**config.mk**
```make
export PLATFORM = ihp-sg13g2
export DESIGN_NAME = filter_sample_gen
export DESIGN_NICKNAME = d
export VERILOG_FILES = /design/src/rtl/filter_sample_gen.sv
export SDC_FILE = /design/constraint.sdc
export NUM_CORES = 1
export LEC_CHECK = 0
export ABC_AREA = 1
export BUFFER_PORTS_ARGS = -buffer_cell sg13g2_buf_2
export CAP_MARGIN = 25
export CORE_AREA = 18 18 126 129
export CTS_CLUSTER_DIAMETER = 120
export CTS_CLUSTER_SIZE = 8
export DETAILED_ROUTE_END_ITERATION = 10
export DIE_AREA = 0 0 144 147
export PLACE_DENSITY = 0.95
export SLEW_MARGIN = 15
export SYNTH_ARGS = -nofsm -noshare
export SYNTH_HDL_FRONTEND = slang
export SYNTH_SLANG_ARGS = --single-unit
export TNS_END_PERCENT = 100
```
**constraint.sdc**
```tcl
create_clock -name clk -period 5.15 [get_ports clk]
set_input_delay 0.7725 -clock clk [delete_from_list [all_inputs] [get_ports clk]]
set_output_delay 0.7725 -clock clk [all_outputs]
set_load 0.01 [all_outputs]
```
**src/rtl/filter_sample_gen.sv**
```systemverilog
// Valid/ready stimulus source for the 8-bit filter x port: impulse, step, square, sawtooth and
// (with FILTER_SAMPLE_GEN_LFSR_EN defined) a 16-bit Fibonacci LFSR stream.
module filter_sample_gen #(
   parameter int unsigned DATA_W   = 8,
   parameter int unsigned PERIOD_W = 8
) (
   input  logic                clk,
   input  logic                rst,
   input  logic                start,
   input  logic                stop,
   input  logic [2:0]          mode,
   input  logic [DATA_W-1:0]   amplitude,
   input  logic [PERIOD_W-1:0] period,
   input  logic [15:0]         num_samples,
   output logic [DATA_W-1:0]   x_out,
   output logic                x_valid,
   input  logic                x_ready,
   output logic                busy,
   output logic                done
);

   typedef enum logic [1:0] {StIdle, StRun, StDone} state_e;

   state_e              state_q, state_d;
   logic [2:0]          mode_q;
   logic [DATA_W-1:0]   amp_q;
   logic [DATA_W-1:0]   ramp_q;
   logic [PERIOD_W-1:0] period_q;
   logic [PERIOD_W-1:0] ph_q;
   logic                sq_hi_q;
   logic [15:0]         num_q;
   logic [15:0]         cnt_q;
   logic [15:0]         cnt_inc;
   logic                accept;
   logic                xfer;
   logic                last;
   logic [DATA_W-1:0]   lfsr_sample;
   logic [DATA_W-1:0]   sample;

   // stop beats a same-cycle start
   assign accept  = (state_q == StIdle) && start && !stop;
   assign xfer    = (state_q == StRun) && x_ready;
   assign cnt_inc = cnt_q + 16'd1;
   assign last    = xfer && (num_q != 16'd0) && (cnt_inc == num_q);

   always_ff @(posedge clk or negedge rst) begin
      if (!rst) begin
         state_q <= StIdle;
      end else begin
         state_q <= state_d;
      end
   end

   always_comb begin
      state_d = state_q;
      unique case (state_q)
         StIdle:  if (accept) state_d = StRun;
         StRun: begin
            if (stop) begin
               state_d = StIdle;
            end else if (last) begin
               state_d = StDone;
            end
         end
         StDone:  state_d = StIdle;
         default: state_d = StIdle;
      endcase
   end

   always_ff @(posedge clk or negedge rst) begin
      if (!rst) begin
         mode_q   <= '0;
         amp_q    <= '0;
         period_q <= '0;
         num_q    <= '0;
         cnt_q    <= '0;
         ramp_q   <= '0;
         ph_q     <= '0;
         sq_hi_q  <= 1'b0;
      end else if (accept) begin
         mode_q   <= mode;
         amp_q    <= amplitude;
         period_q <= (period == '0) ? PERIOD_W'(1) : period;
         num_q    <= num_samples;
         cnt_q    <= '0;
         ramp_q   <= '0;
         ph_q     <= '0;
         sq_hi_q  <= 1'b1;
      end else if (xfer) begin
         cnt_q  <= cnt_inc;
         ramp_q <= ramp_q + amp_q;
         // ph_q counts samples within the current half-period
         if (ph_q == period_q - PERIOD_W'(1)) begin
            ph_q    <= '0;
            sq_hi_q <= !sq_hi_q;
         end else begin
            ph_q <= ph_q + PERIOD_W'(1);
         end
      end
   end

`ifdef FILTER_SAMPLE_GEN_LFSR_EN
   logic [15:0] lfsr_q;
   logic        lfsr_fb;

   // x^16+x^14+x^13+x^11+1, shifting right
   assign lfsr_fb = lfsr_q[0] ^ lfsr_q[2] ^ lfsr_q[3] ^ lfsr_q[5];

   always_ff @(posedge clk or negedge rst) begin
      if (!rst) begin
         lfsr_q <= '0;
      end else if (accept) begin
         lfsr_q <= 16'hACE1;
      end else if (xfer) begin
         lfsr_q <= {lfsr_fb, lfsr_q[15:1]};
      end
   end

   assign lfsr_sample = lfsr_q[DATA_W-1:0];
`else
   assign lfsr_sample = '0;
`endif

   always_comb begin
      sample = '0;
      unique case (mode_q)
         3'd0:    sample = (cnt_q == 16'd0) ? amp_q : '0;
         3'd1:    sample = amp_q;
         3'd2:    sample = sq_hi_q ? amp_q : '0;
         3'd3:    sample = ramp_q;
         3'd4:    sample = lfsr_sample;
         default: sample = '0;
      endcase
   end

   assign x_out   = (state_q == StRun) ? sample : '0;
   assign x_valid = (state_q == StRun);
   assign busy    = (state_q == StRun);
   assign done    = (state_q == StDone);

endmodule

```
**ihp-sg13g2_excerpts/config.mk**
```make
# From ihp-sg13g2/config.mk (excerpt)
# A value set with ?= is a default, which the design's own settings replace.
export DONT_USE_CELLS += \
sg13g2_lgcp_1 \
sg13g2_sighold \
sg13g2_slgcp_1 \
sg13g2_dfrbp_2
export CORE_MARGIN ?= 17.5
export PLACE_DENSITY ?= 0.65
export MIN_ROUTING_LAYER    ?= Metal2
export MAX_ROUTING_LAYER    ?= Metal5
```
**ihp-sg13g2_excerpts/tech.lef**
```lef
# From ihp-sg13g2/lef/sg13g2_tech.lef (excerpt)
LAYER Metal1
  TYPE ROUTING ;
  DIRECTION HORIZONTAL ;
  PITCH 0.42 ;
  WIDTH 0.16 ;
END Metal1
LAYER Metal2
  TYPE ROUTING ;
  DIRECTION VERTICAL ;
  PITCH 0.48 ;
  WIDTH 0.20 ;
END Metal2
LAYER Metal3
  TYPE ROUTING ;
  DIRECTION HORIZONTAL ;
  PITCH 0.42 ;
  WIDTH 0.20 ;
END Metal3
LAYER Metal4
  TYPE ROUTING ;
  DIRECTION VERTICAL ;
  PITCH 0.48 ;
  WIDTH 0.20 ;
END Metal4
LAYER Metal5
  TYPE ROUTING ;
  DIRECTION HORIZONTAL ;
  PITCH 0.42 ;
  WIDTH 0.20 ;
END Metal5
# From ihp-sg13g2/lef/sg13g2_stdcell.lef (excerpt)
SITE CoreSite
  CLASS CORE ;
  SIZE 0.48 BY 3.78 ;
END CoreSite
```
**ihp-sg13g2_excerpts/setRC.tcl**
```tcl
# From ihp-sg13g2/setRC.tcl (excerpt)
# Resistance in kohm and capacitance in pF, per um of wire. Final timing uses extracted values instead.
set_layer_rc -layer Metal2 -resistance 2.53519E-03 -capacitance 1.69121E-04
set_layer_rc -layer Metal3 -resistance 1.54329E-03 -capacitance 1.82832E-04
set_layer_rc -layer Metal4 -resistance 6.31424E-04 -capacitance 1.66454E-04
set_layer_rc -layer Metal5 -resistance 6.84051E-04 -capacitance 8.57431E-05
set_wire_rc -signal -resistance 2.07259E-03 -capacitance 1.73072E-04
set_wire_rc -clock -resistance 2.48603E-03 -capacitance 1.44812E-04
```
**ihp-sg13g2_excerpts/cells.lib**
```liberty
/* Excerpt of the cell library that the flow read, with its values unchanged. Cells: for some kinds
   of gate, the type with the most total area after synthesis of the first run. Some cells of the
   worst setup path after synthesis of the first run are included. Some of that path's arcs have
   their delay table, with only the index points near the path's slews and loads. Everything else is
   left out. */
/* ihp-sg13g2/lib/sg13g2_stdcell_typ_1p20V_25C.lib */
library (sg13g2_stdcell_typ_1p20V_25C) {
  delay_model : table_lookup;
  capacitive_load_unit (1,pf);
  leakage_power_unit : "1pW";
  time_unit : "1ns";
  voltage_unit : "1V";
  nom_temperature : 25;
  nom_voltage : 1.2;
  operating_conditions (sg13g2_stdcell_typ_1p20V_25C) {
    process : 1;
    temperature : 25;
    voltage : 1.2;
  }
  lu_table_template (TIMING_DELAY_7x7ds1) {
    variable_1 : input_net_transition;
    variable_2 : total_output_net_capacitance;
  }
  cell (sg13g2_buf_1) {
    area : 7.2576;
    pin (X) {
      direction : "output";
      function : "A";
      max_capacitance : 0.3;
      timing () {
        related_pin : "A";
        timing_sense : positive_unate;
        timing_type : combinational;
        cell_rise (TIMING_DELAY_7x7ds1) {
          index_1 ("0.0186, 0.0966, 0.174");
          index_2 ("0.0234, 0.039");
          values ( \
            "0.115315, 0.158891", \
            "0.149228, 0.192875", \
            "0.170779, 0.214343" \
          );
        }
      }
    }
    pin (A) {
      direction : "input";
      capacitance : 0.00226339;
    }
  }
  cell (sg13g2_dfrbpq_1) {
    area : 48.9888;
    cell_leakage_power : 510.516;
    pin (Q) {
      direction : "output";
      function : "IQ";
      max_capacitance : 0.3;
    }
    pin (CLK) {
      direction : "input";
      capacitance : 0.00276968;
    }
    pin (D) {
      direction : "input";
      capacitance : 0.00141962;
    }
    pin (RESET_B) {
      direction : "input";
      capacitance : 0.00508666;
    }
    ff (IQ,IQN) {
      clear : "RESET_B'";
      clocked_on : "CLK";
      next_state : "D";
    }
  }
  cell (sg13g2_nand2_1) {
    area : 7.2576;
    cell_leakage_power : 81.2456;
    pin (Y) {
      direction : "output";
      function : "!(A*B)";
      max_capacitance : 0.3;
      timing () {
        related_pin : "B";
        timing_sense : negative_unate;
        timing_type : combinational;
        cell_fall (TIMING_DELAY_7x7ds1) {
          index_1 ("0.0186, 0.0966, 0.174");
          index_2 ("0.001, 0.0234");
          values ( \
            "0.0350609, 0.128175", \
            "0.0596944, 0.16506", \
            "0.0739712, 0.196359" \
          );
        }
      }
    }
    pin (A) {
      direction : "input";
      capacitance : 0.00288593;
    }
    pin (B) {
      direction : "input";
      capacitance : 0.00297812;
    }
  }
  cell (sg13g2_nand4_1) {
    area : 10.8864;
    pin (Y) {
      direction : "output";
      function : "!(A*B*C*D)";
      max_capacitance : 0.3;
      timing () {
        related_pin : "B";
        timing_sense : negative_unate;
        timing_type : combinational;
        cell_fall (TIMING_DELAY_7x7ds1) {
          index_1 ("0.0186, 0.0966, 0.174");
          index_2 ("0.001, 0.0234");
          values ( \
            "0.0712232, 0.249198", \
            "0.0971045, 0.281225", \
            "0.115536, 0.311595" \
          );
        }
      }
    }
    pin (A) {
      direction : "input";
      capacitance : 0.00287103;
    }
    pin (B) {
      direction : "input";
      capacitance : 0.00301034;
    }
    pin (C) {
      direction : "input";
      capacitance : 0.00302907;
    }
    pin (D) {
      direction : "input";
      capacitance : 0.00299934;
    }
  }
  cell (sg13g2_nor2_1) {
    area : 7.2576;
    cell_leakage_power : 82.9235;
    pin (Y) {
      direction : "output";
      function : "!(A+B)";
      max_capacitance : 0.3;
      timing () {
        related_pin : "B";
        timing_sense : negative_unate;
        timing_type : combinational;
        cell_rise (TIMING_DELAY_7x7ds1) {
          index_1 ("0.0186, 0.0966");
          index_2 ("0.001, 0.0234");
          values ( \
            "0.0354437, 0.167884", \
            "0.0583183, 0.203188" \
          );
        }
      }
    }
    pin (A) {
      direction : "input";
      capacitance : 0.00304068;
    }
    pin (B) {
      direction : "input";
      capacitance : 0.00291906;
    }
  }
  cell (sg13g2_nor2b_1) {
    area : 9.072;
    pin (Y) {
      direction : "output";
      function : "!(A+!B_N)";
      max_capacitance : 0.3;
      timing () {
        related_pin : "B_N";
        timing_sense : positive_unate;
        timing_type : combinational;
        cell_rise (TIMING_DELAY_7x7ds1) {
          index_1 ("0.0186, 0.0966, 0.174");
          index_2 ("0.001, 0.0234");
          values ( \
            "0.0718906, 0.203199", \
            "0.105429, 0.236985", \
            "0.126989, 0.258726" \
          );
        }
      }
    }
    pin (A) {
      direction : "input";
      capacitance : 0.00292348;
    }
    pin (B_N) {
      direction : "input";
      capacitance : 0.00226593;
    }
  }
  cell (sg13g2_o21ai_1) {
    area : 9.072;
    cell_leakage_power : 126.64;
    pin (Y) {
      direction : "output";
      function : "!((A1+A2)*B1)";
      max_capacitance : 0.3;
    }
    pin (A1) {
      direction : "input";
      capacitance : 0.00337155;
    }
    pin (A2) {
      direction : "input";
      capacitance : 0.0033406;
    }
    pin (B1) {
      direction : "input";
      capacitance : 0.00320963;
    }
  }
  cell (sg13g2_xnor2_1) {
    area : 14.5152;
    cell_leakage_power : 194.767;
    pin (Y) {
      direction : "output";
      function : "!(A^B)";
      max_capacitance : 0.3;
    }
    pin (A) {
      direction : "input";
      capacitance : 0.00562179;
    }
    pin (B) {
      direction : "input";
      capacitance : 0.00508831;
    }
  }
}
```
# Use of the excerpt's cells after synthesis of the first run
[synth_cells_by_type]
columns = ["cell", "n", "total_area_um2"]
rows = [
  ["dfrbpq_1", 70, 3429.2],
  ["nand2_1", 90, 653.2],
  ["o21ai_1", 41, 372.0],
  ["xnor2_1", 24, 348.4],
  ["nor2_1", 47, 341.1],
  ["nand4_1", 9, 98.0],
  ["buf_1", 11, 79.8],
  ["nor2b_1", 5, 45.4],
  ["types not in the excerpt (17)", 173, 1772.7],
  ["total", 470, 7139.7],
]

# Slew, load and delay along the worst setup path after synthesis of the first run
# OpenSTA, ideal clock, no wires.
[synth_path_start]
kind = "input -> register"
port_arrival_ns = 0.7725
[synth_arcs]
columns = ["cell", "pins", "edges", "input_transition_ns", "output_load_pF", "cell_delay_ns", "t_out_ns"]
rows = [
  ["nor2b_1", "B_N -> Y", "rise -> rise", 0.0000, 0.0023, 0.0715, 0.8440],
  ["buf_1", "A -> X", "rise -> rise", 0.0501, 0.0277, 0.1410, 0.9850],
  ["nand2_1", "B -> Y", "rise -> fall", 0.1211, 0.0031, 0.0744, 1.0595],
  ["nor2_1", "A -> Y", "fall -> rise", 0.0419, 0.0031, 0.0616, 1.1210],
  ["nand4_1", "B -> Y", "rise -> fall", 0.0466, 0.0031, 0.0972, 1.2182],
  ["nor2_1", "A -> Y", "fall -> rise", 0.0775, 0.0029, 0.0716, 1.2897],
  ["nand2_1", "A -> Y", "rise -> fall", 0.0492, 0.0028, 0.0474, 1.3372],
  ["nor2_1", "B -> Y", "fall -> rise", 0.0347, 0.0031, 0.0528, 1.3900],
  ["nand2_1", "B -> Y", "rise -> fall", 0.0474, 0.0028, 0.0521, 1.4420],
  ["nor3_1", "C -> Y", "fall -> rise", 0.0339, 0.0029, 0.0771, 1.5192],
  ["nand3_1", "A -> Y", "rise -> fall", 0.0787, 0.0055, 0.0928, 1.6120],
  ["nor2b_2", "A -> Y", "fall -> rise", 0.0789, 0.0029, 0.0528, 1.6648],
  ["nand3_1", "A -> Y", "rise -> fall", 0.0421, 0.0059, 0.0821, 1.7469],
  ["nand2_1", "A -> Y", "fall -> rise", 0.0761, 0.0057, 0.0549, 1.8018],
  ["nand2_2", "A -> Y", "rise -> fall", 0.0444, 0.0014, 0.0357, 1.8375],
]
[synth_path_end]
t_arrival_ns = 1.8375
t_required_ns = 5.0313
setup_slack_ns = 3.1938

==> results of run 1 <==
area by class of cell:
class	count	area, um2	area share
flip-flops and latches	70	3430	0.429
multi-input cells	336	3220	0.403
repair buffers	76	642	0.0804
clock buffers	17	392	0.0490
inverters	46	250	0.0313
clock inverters	10	54.4	0.00681
critical path: stages (launching register included):
cell	delay, ps
dfrbpq_1	240
nand2b_1	140
nor3_1	100
nand4_1	150
a221oi_1	530
nand2_1	180
a21oi_1	100
buf_2	100
cells in the mapped netlist (all sizes together):
cell type	instances
nor4	5
nor3	12
a221oi	1
mux2	18
nor2	49
nand4	9
and2	2
nand2	97
inv	46
nand3	19
o21ai	41
buf	18
a21oi	34
nand3b	1
nand2b	8
xnor2	24
xor2	10
dfrbpq	70
nor2b	6
per-stage QoR:
stage / hold WS [ps] / util / cell area, um2 / instances / setup slack, ps
2_1_floorplan: 272 / - / 7140 / 470 / 3190
3_3_place_gp: 283 / 0.640 / 7550 / 528 / 2990
3_5_place_dp: 289 / 0.640 / 7550 / 528 / 2900
4_1_cts: 302 / 0.678 / 7990 / 555 / 2540
5_1_grt: 320 / 0.678 / 7990 / 555 / 2330
6_report: 308 / 0.678 / 7990 / 555 / 2510
power breakdown:
group          switching, mW  total (mW)  internal [mW]
combinational          0.175       0.306          0.131
sequential            0.0698       0.951          0.881
clock                  0.151       0.391          0.240
total                  0.395        1.65           1.25
kinds of logic (layout without fill, tap and decap cells):
family | after synthesis | in the layout
buffers and inverters | 64 | 149
AOI/OAI and AO/OA | 76 | 76
muxes | 18 | 18
DFF | 70 | 70
and+or+nand+nor | 208 | 208
xor gates and xnor gates | 34 | 34
metal layers:
layer | up-vias | share of wire | wire, um
Metal5 | - | 0 | 0
Metal4 | 0 | 0.089 | 1190
Metal3 | 207 | 0.36 | 4860
Metal2 | 1589 | 0.55 | 7340
Metal1 | 1752 | - | -
worst max-delay path by stage:
stage                               from                      to  slack (ps)  depth (start not counted)
floorplan                        x_ready  state_q[0]$_DFFE_PN0P_        3190                         15
global placement    cnt_q[0]$_DFFE_PN0P_                x_out[3]        2990                          7
detailed placement  cnt_q[0]$_DFFE_PN0P_                x_out[2]        2900                          7
CTS                 cnt_q[0]$_DFFE_PN0P_                x_out[2]        2540                          7
global route        cnt_q[0]$_DFFE_PN0P_                x_out[2]        2330                          7
finish              cnt_q[0]$_DFFE_PN0P_                x_out[2]        2510                          7
sequential cells by signal, indices dropped and copies added, names as in the netlist:
signal / cells
amp_q: 8
cnt_q: 16
mode_q: 3
num_q: 16
period_q: 8
ph_q: 8
ramp_q: 8
sq_hi_q: 1
state_q: 2
==> summary.txt, run 1 <==
Outcome
  – Run status: complete, but fails checks
  – Failing checks: max-fanout violations

Min path
  – Worst hold start: ph_q[6]$_DFFE_PN0P_
  – Hold Path Stages: 2
  – Worst Hold End: ph_q[6]$_DFFE_PN0P_
  – Hold WC Path Type: reg2reg

CTS
  – Clock buffer depth: 2
  – Setup bufs post-CTS: 0
  – Root Buffer: buf_4
  – Clock-pin slew on the worst setup and hold paths: 30 ps
  – # resized after CTS: 0
  – Worst skew pair latency: 340 ps
  – Hold_buf cts: 0
  – H-tree Lvls: 4
  – CTS Buf Count: 17
  – CTS tree: done
  – Clock sinks: 70

STA
  – Setup repair after global routing missed its margin: no
  – Final Cycle Share: 0.512
  – Slew Limit Headroom: 0.758
  – Setup TNS: 0 ps
  – Hold Vio Cnt, Final: 0
  – Final min period: 2640 ps
  – Max-fanout violation count: 1
  – Slew Viols, Final: 0
  – Final Skew: 5.23 ps
  – Fmax achieved: 379 MHz
  – Worst-margin pin slew: 608 ps
  – Final setup violation count: 0

Yosys
  – Simple logic cell fraction of the synthesized area: 0.239
  – Largest family of logic cells by synthesized area: simple AND/OR/NAND/NOR gates
  – Sequential area share after synthesis: 0.480
  – Top cell type's share of synthesized area: 0.480
  – Synth area leader: dfrbpq_1
  – Xor/xnor cell area share of the yosys netlist: 0.0691
  – Top cells by area, synth: dfrbpq_1, nand2_1, o21ai_1, xnor2_1, nor2_1
  – Synthesized instance count: 470
  – Mapped Area: 0.00714 mm2
  – Compound-Gate Fraction of Synth Area: 0.0973
  – Synth Warn #: 1
  – Count of state elements after synthesis: 70
  – Avg Inst Size Synth: 15.2 um2
  – Mux cell area share after synthesis: 0.0457
  – Unique masters post-synth: 25
  – Syn nets: 510

Critical path
  – R2R setup slack: 3150 ps
  – CP endpoint kind: output port
  – RR Endpoint: state_q[0]$_DFFE_PN0P_
  – Reg2reg start: cnt_q[0]$_DFFE_PN0P_
  – Critical path class: reg2out
  – R2R cell count: 12
  – CP required: 4380 ps
  – Worst Path Arrival: 1870 ps
  – Worst-path maximum fanout: 8
  – CP Launch Type: flop

Floorplanning
  – Die height: 147 um
  – Die area: 0.0212 mm2
  – Row Count: 29
  – Initial Util: 0.606
  – Die width: 144 um
  – Core Footprint: 0.0118 mm2
  – Top Ports: 51
  – Well Taps: 0

Cells and area
  – Layout cell share with drive strength beyond 1: 0.144
  – Antenna diodes: 0
  – Most frequent cells in the layout: nand2_1, dfrbpq_1, inv_1
  – Layout fillers: 533
  – Leading cell type in the layout, fill and taps excluded: nand2_1
  – Area grow syn2layout: 11.9%
  – Nets@finish: 587

Placement
  – Final GP Congestion: 0.530
  – Post-DP HPWL: 10500 um
  – Number of port buffers: 50

Global routing
  – Number of global-route vias before repair: 3350
  – GR Overflow Total: 0
  – Routing usage on Metal3: 0.113
  – Total track usage: 0.0890
  – Busiest layer in global routing: Metal2
  – Metal2 usage: 0.259
  – First-pass GRT wire length: 21500 um
  – Metal4 usage: 0.00577
  – Initial antenna violation count: 0
  – Largest net degree at the start of global routing: 17

Detailed routing
  – Antenna-violating nets left: 0
  – Drt initial violations: 273
  – Routed wire length: 13400 um
  – DR WL/cell: 24.1 um
  – DRT Pass-1 Iters: 4
  – Via count: 3548
  – Drt drc: 0
  – Via density: 6.39

Pwr
  – Power Total: 1.65 mW
  – Leakage: 291 nW
  – PD cells: 206 mW/mm2
  – Peak VDD IR: 3320 uV

Flow run
  – Max Cap Viol: 0
No activity file was read; power rests on OpenSTA's default activity.
==> run 2: changes to the inputs <==
Settings changed: CORE_AREA 18 18 126 129 to 18 18 136 139, DIE_AREA 0 0 144 147 to 0 0 154 157, PLACE_DENSITY 0.95 to 0.88.
Clock period 5.15 ns to 2.3 ns, I/O delays scaled along.
==> run 2 against run 1 <==
The run still ends with max-fanout violations unresolved. Combinational power grew 120%. Wire length shrank 3.6%. Count of clock-buffer cells in the layout is the same. Final cell count grew 0.72%. Register-to-register slack lost 2800 ps. Via count shrank 5.7%. Flip-flop and latch count is the same. Power grew 120%. Worst setup slack lost 2200 ps. Global-route usage shrank 1.2 points. Die area grew 14%. Core utilization shrank 9.6 points. Critical endpoint is now x_out[0]. Largest power group unchanged. Highest routed layer is now Metal5.
==> summary.txt, run 2 (synthesis results as in run 1) <==
Pwr
  – PD cells: 457 mW/mm2
  – Leakage: 407 nW
  – Peak VDD IR: 2700 uV
  – Power Total: 3.67 mW

Cells and area
  – Final Util: 0.582
  – Cell area after layout: 0.00802 mm2
  – Area grow syn2layout: 12.4%
  – Most frequent cells in the layout: nand2_1, dfrbpq_1, inv_1
  – Nets@finish: 591
  – Layout cell share with drive strength beyond 1: 0.143
  – Largest regs: cnt_q x16, num_q x16
  – Antenna diodes: 0
  – Leading cell type in the layout, fill and taps excluded: nand2_1
  – Layout fillers: 720

Floorplanning
  – Die width: 154 um
  – Well Taps: 0
  – Core Footprint: 0.0138 mm2
  – Initial Util: 0.518
  – Row Count: 31
  – Die area: 0.0242 mm2
  – Top Ports: 51
  – Die height: 157 um

Detailed routing
  – Drt initial violations: 241
  – Via count: 3344
  – Routed wire length: 12900 um
  – Antenna-violating nets left: 0
  – Drt drc: 0
  – Metal2 WL: 7130 um
  – DRT Pass-1 Iters: 4
  – Metal3 routed WL: 4850 um
  – Metal4 wire len: 914 um
  – Via density: 5.98
  – DR WL/cell: 23.1 um

Critical path
  – CP Launch Type: flop
  – WP buf/inv: 2
  – CP Cell Sequence: nand2b_1 > nor3_1 > nand4_1 > a221oi_1 > buf_1 > nand2_1 > a21oi_1 > buf_2
  – Critical path class: reg2out
  – Worst Path Arrival: 1670 ps
  – Worst-path maximum fanout: 8
  – Crit-path slowest cell: dfrbpq_1
  – CP endpoint kind: output port
  – Worst path max stage delay: 230 ps
  – CP required: 1960 ps
  – Critical path's top delay family: simple AND/OR/NAND/NOR gates

CTS
  – CTS tree: done
  – Worst skew pair latency: 330 ps
  – # resized after CTS: 0
  – Clock buffer depth: 2
  – Root Buffer: buf_4
  – Hold_buf cts: 0
  – Clock sinks: 70
  – Clock-pin slew on the worst setup and hold paths: 30 ps
  – Setup bufs post-CTS: 0
  – H-tree Lvls: 4
  – CTS Buf Count: 17

STA
  – Max-fanout violation count: 1
  – Slew Limit Headroom: 0.863
  – Final Cycle Share: 0.875
  – Setup repair after global routing missed its margin: no
  – Final Skew: 5.12 ps
  – Worst-margin pin slew: 343 ps
  – Slew Viols, Final: 0
  – Fmax achieved: 497 MHz
  – Final setup violation count: 0
  – Final min period: 2010 ps
  – Hold Vio Cnt, Final: 0
  – Setup TNS: 0 ps

Global routing
  – Largest net degree at the start of global routing: 17
  – First-pass GRT wire length: 21100 um
  – Initial antenna violation count: 0
  – Total track usage: 0.0766
  – Number of global-route vias before repair: 3425
  – GR Overflow Total: 0

Outcome
  – Failing checks: max-fanout violations
  – Run status: complete, but fails checks

Placement
  – Placement Cell Area: 0.00758 mm2
  – Number of port buffers: 50
  – Final GP Congestion: 0.496
  – Post-DP HPWL: 10100 um

Min path
  – Hold WC Path Type: in2reg

Flow run
  – Max Cap Viol: 0
==> run 2: per-layer routing <==
layer,up-vias,GRT usage,share of wire
Metal2,1451,0.214,0.55
Metal3,137,0.103,0.38
Metal5,-,0,0.0015
Metal1,1753,-,-
Metal4,3,0.00505,0.071
==> run 2: metrics by stage <==
step / hold slack (ps) / setup slack, ps / cells
after floorplan: 272 / 681 / 470
after global placement: 285 / 561 / 532
after detailed placement: 304 / 456 / 532
after CTS: 179 / 281 / 559
after global routing: 167 / 110 / 559
final: 189 / 287 / 559
==> run 2: area by class of cell <==
cell class	instances	area, um2	share of cell area
inverters	46	250	0.0312
repair buffers	80	671	0.0837
multi-input cells	336	3220	0.402
flip-flops and latches	70	3430	0.428
clock inverters	10	54.4	0.00679
clock buffers	17	392	0.0489
==> run 2: path summary, 6_finish.rpt <==
path | from | to | slack (ps) | cells past startpoint
worst max-delay path | cnt_q[0]$_DFFE_PN0P_ | x_out[0] | 290 | 8
worst min-delay path | num_samples[7] | num_q[7]$_DFFE_PN0P_ | 190 | 3
worst max register to register | cnt_q[0]$_DFFE_PN0P_ | state_q[0]$_DFFE_PN0P_ | 380 | 12
worst min register to register | period_q[7]$_DFFE_PN0P_ | period_q[7]$_DFFE_PN0P_ | 310 | 2
max in group asynchronous | rst | ph_q[1]$_DFFE_PN0P_ | 1500 | 3
min in group asynchronous | rst | cnt_q[15]$_DFFE_PN0P_ | 260 | 1
==> run 2: power breakdown <==
part	switching (mW)	total (mW)	internal (mW)
Sequential	0.145	2.12	1.97
Clock	0.335	0.872	0.536
Combinational	0.384	0.679	0.294
Total	0.865	3.67	2.80
==> run 2: worst reg2reg max path, stage delays in order (launching register included) <==
cell      delay (ps)
dfrbpq_1         250
nand2_2          110
nor3_2           120
nand4_1          180
nor3_2           170
nand3_1          180
nor2_2           110
nand3_1          170
xor2_1           150
xor2_1           130
nand3_1          120
nand2_1           60
nand2_2           40
==> run 3: changes to the inputs <==
Settings changed: CORE_AREA 18 18 136 139 to 22 22 140 143, DIE_AREA 0 0 154 157 to 0 0 162 165, SKIP_LAST_GASP set to 1.
==> run 3 against run 2 <==
The flow still finishes with violations (max-fanout violations). Global-route usage down 0.77 points. Core utilization barely moved. Wire length up 1.8%. Count of clock-buffer cells in the layout did not move. Clock skew down 1.9 ps. Flip-flop and latch count did not move. First-iteration DRC count is 22% lower. Critical path depth unchanged. Combinational power about the same. Non-clock buffer count did not move. Highest routed layer unchanged.
==> summary.txt, run 3 (synthesis results as in run 1) <==
Outcome
  – Run status: complete, but fails checks
  – Failing checks: max-fanout violations

Global routing
  – Initial antenna violation count: 0
  – Number of global-route vias before repair: 3285
  – Metal4 usage: 0.00192
  – Busiest layer in global routing: Metal2
  – Largest net degree at the start of global routing: 17
  – GR Overflow Total: 0
  – Total track usage: 0.0689
  – Routing usage on Metal3: 0.0945
  – First-pass GRT wire length: 20800 um
  – Metal2 usage: 0.192

Pwr
  – PD cells: 458 mW/mm2
  – Leakage: 405 nW
  – Switching share of power: 0.237
  – Switch Pwr: 873 uW
  – Peak VDD IR: 3510 uV
  – Reg power frac: 0.577
  – Comb power frac: 0.184
  – P_int: 2.81 mW
  – Clock Power Share: 0.239

Critical path
  – Critical path's top delay family: simple AND/OR/NAND/NOR gates
  – Worst Path Arrival: 1700 ps
  – Worst-path maximum fanout: 8
  – Worst path max stage delay: 220 ps
  – CP required: 1960 ps
  – WP buf/inv: 2
  – CP Cell Sequence: nand2b_1 > nor3_1 > nand4_1 > a221oi_1 > buf_1 > nand2_1 > a21oi_1 > buf_2
  – Critical path class: reg2out
  – Crit-path slowest cell: dfrbpq_1
  – CP endpoint kind: output port
  – CP Launch Type: flop

CTS
  – # resized after CTS: 0
  – Clock-pin slew on the worst setup and hold paths: 30 ps
  – Clock sinks: 70
  – Setup bufs post-CTS: 0
  – H-tree Lvls: 4
  – CTS Buf Count: 17
  – Root Buffer: buf_4
  – Worst skew pair latency: 340 ps
  – Hold_buf cts: 0
  – Clock buffer depth: 2
  – CTS tree: done

Floorplanning
  – Well Taps: 0
  – Die height: 165 um
  – Top Ports: 51
  – Die width: 162 um
  – Die area: 0.0267 mm2
  – Row Count: 31
  – Core Footprint: 0.0138 mm2
  – Initial Util: 0.518

STA
  – Setup TNS: 0 ps
  – Worst-margin pin slew: 383 ps
  – Hold Vio Cnt, Final: 0
  – Worst setup margin: 254 ps
  – Setup repair after global routing missed its margin: no
  – Final min period: 2050 ps
  – Final Skew: 3.25 ps
  – Final setup violation count: 0
  – Slew Limit Headroom: 0.847
  – Max-fanout violation count: 1
  – Slew Viols, Final: 0
  – Final Cycle Share: 0.890
  – Fmax achieved: 489 MHz

Cells and area
  – Nets@finish: 591
  – Final Util: 0.582
  – Area grow syn2layout: 12.4%
  – Largest regs: cnt_q x16, num_q x16
  – Post-route insts no fill: 559
  – Layout cell share with drive strength beyond 1: 0.145
  – Most frequent cells in the layout: nand2_1, dfrbpq_1, inv_1
  – Antenna diodes: 0
  – Leading cell type in the layout, fill and taps excluded: nand2_1

Placement
  – Dpl ws: 472 ps
  – Placed Instances: 532
  – Number of port buffers: 50
  – Post-DP HPWL: 10500 um
  – Final GP Congestion: 0.539

Detailed routing
  – Routed wire length: 13100 um
  – DRT Pass-1 Iters: 4
  – DR WL/cell: 23.5 um
  – Via count: 3382
  – Antenna-violating nets left: 0
  – Via density: 6.05
  – Drt drc: 0
  – Drt initial violations: 189

Flow run
  – Max Cap Viol: 0

Min path
  – Hold WC Path Type: in2reg
run 3: cell types whose count changed in the layout (fill, tap and decap cells not counted):
cell   before  now
buf_2      50   51
buf_1      30   29
run 3: through the flow:
step | cell area [um2] | power [mW] | hold slack, ps
4_1_cts | 8020 | 3.67 | 181
5_1_grt | 8020 | 3.83 | 163
6_report | 8020 | 3.68 | 186
3_5_place_dp | 7580 | 2.80 | 296
3_3_place_gp | 7580 | 2.75 | 283
2_1_floorplan | 7140 | 2.61 | 272
run 3: power groups by stage:
stage | registers, mW | logic, mW | clock network [mW]
after floorplan | 2.09 | 0.524 | 0
after global placement | 2.12 | 0.625 | 0
after detailed placement | 2.13 | 0.664 | 0
after CTS | 2.12 | 0.671 | 0.883
after global routing | 2.14 | 0.749 | 0.937
final | 2.12 | 0.678 | 0.878
run 3: final timing paths:
| kind | to | slack, ps | cells past startpoint | from |
|---|---|---|---|---|
| hold / removal | amp_q[3]$_DFFE_PN0P_ | 190 | 3 | amplitude[3] |
| hold reg to reg | period_q[7]$_DFFE_PN0P_ | 310 | 2 | period_q[7]$_DFFE_PN0P_ |
| min in group asynchronous | ramp_q[0]$_DFFE_PN0P_ | 240 | 1 | rst |
| max in group asynchronous | cnt_q[9]$_DFFE_PN0P_ | 1380 | 4 | rst |
| setup reg to reg | state_q[0]$_DFFE_PN0P_ | 440 | 12 | cnt_q[0]$_DFFE_PN0P_ |
| setup / recovery | x_out[1] | 250 | 8 | cnt_q[0]$_DFFE_PN0P_ |
run 3: tightest hold or removal path: cells and delay by family:
kind / cells / cell delay [ps]
AOI/OAI and AO/OA: 1 / 30
buffers and inverters: 1 / 50
and+or+nand+nor: 1 / 30
run 3: layout make-up:
cell class	count	area, um2
multi-input cells	336	3220
repair buffers	80	673
clock buffers	17	392
fillers	727	5760
flip-flops and latches	70	3430
inverters	46	250
clock inverters	10	54.4
run 3: layer usage:
| layer | up-vias | wire length, um |
|---|---|---|
| Metal1 | 1760 | - |
| Metal2 | 1501 | 7520 |
| Metal3 | 119 | 5100 |
| Metal4 | 2 | 524 |
| Metal5 | - | 3 |
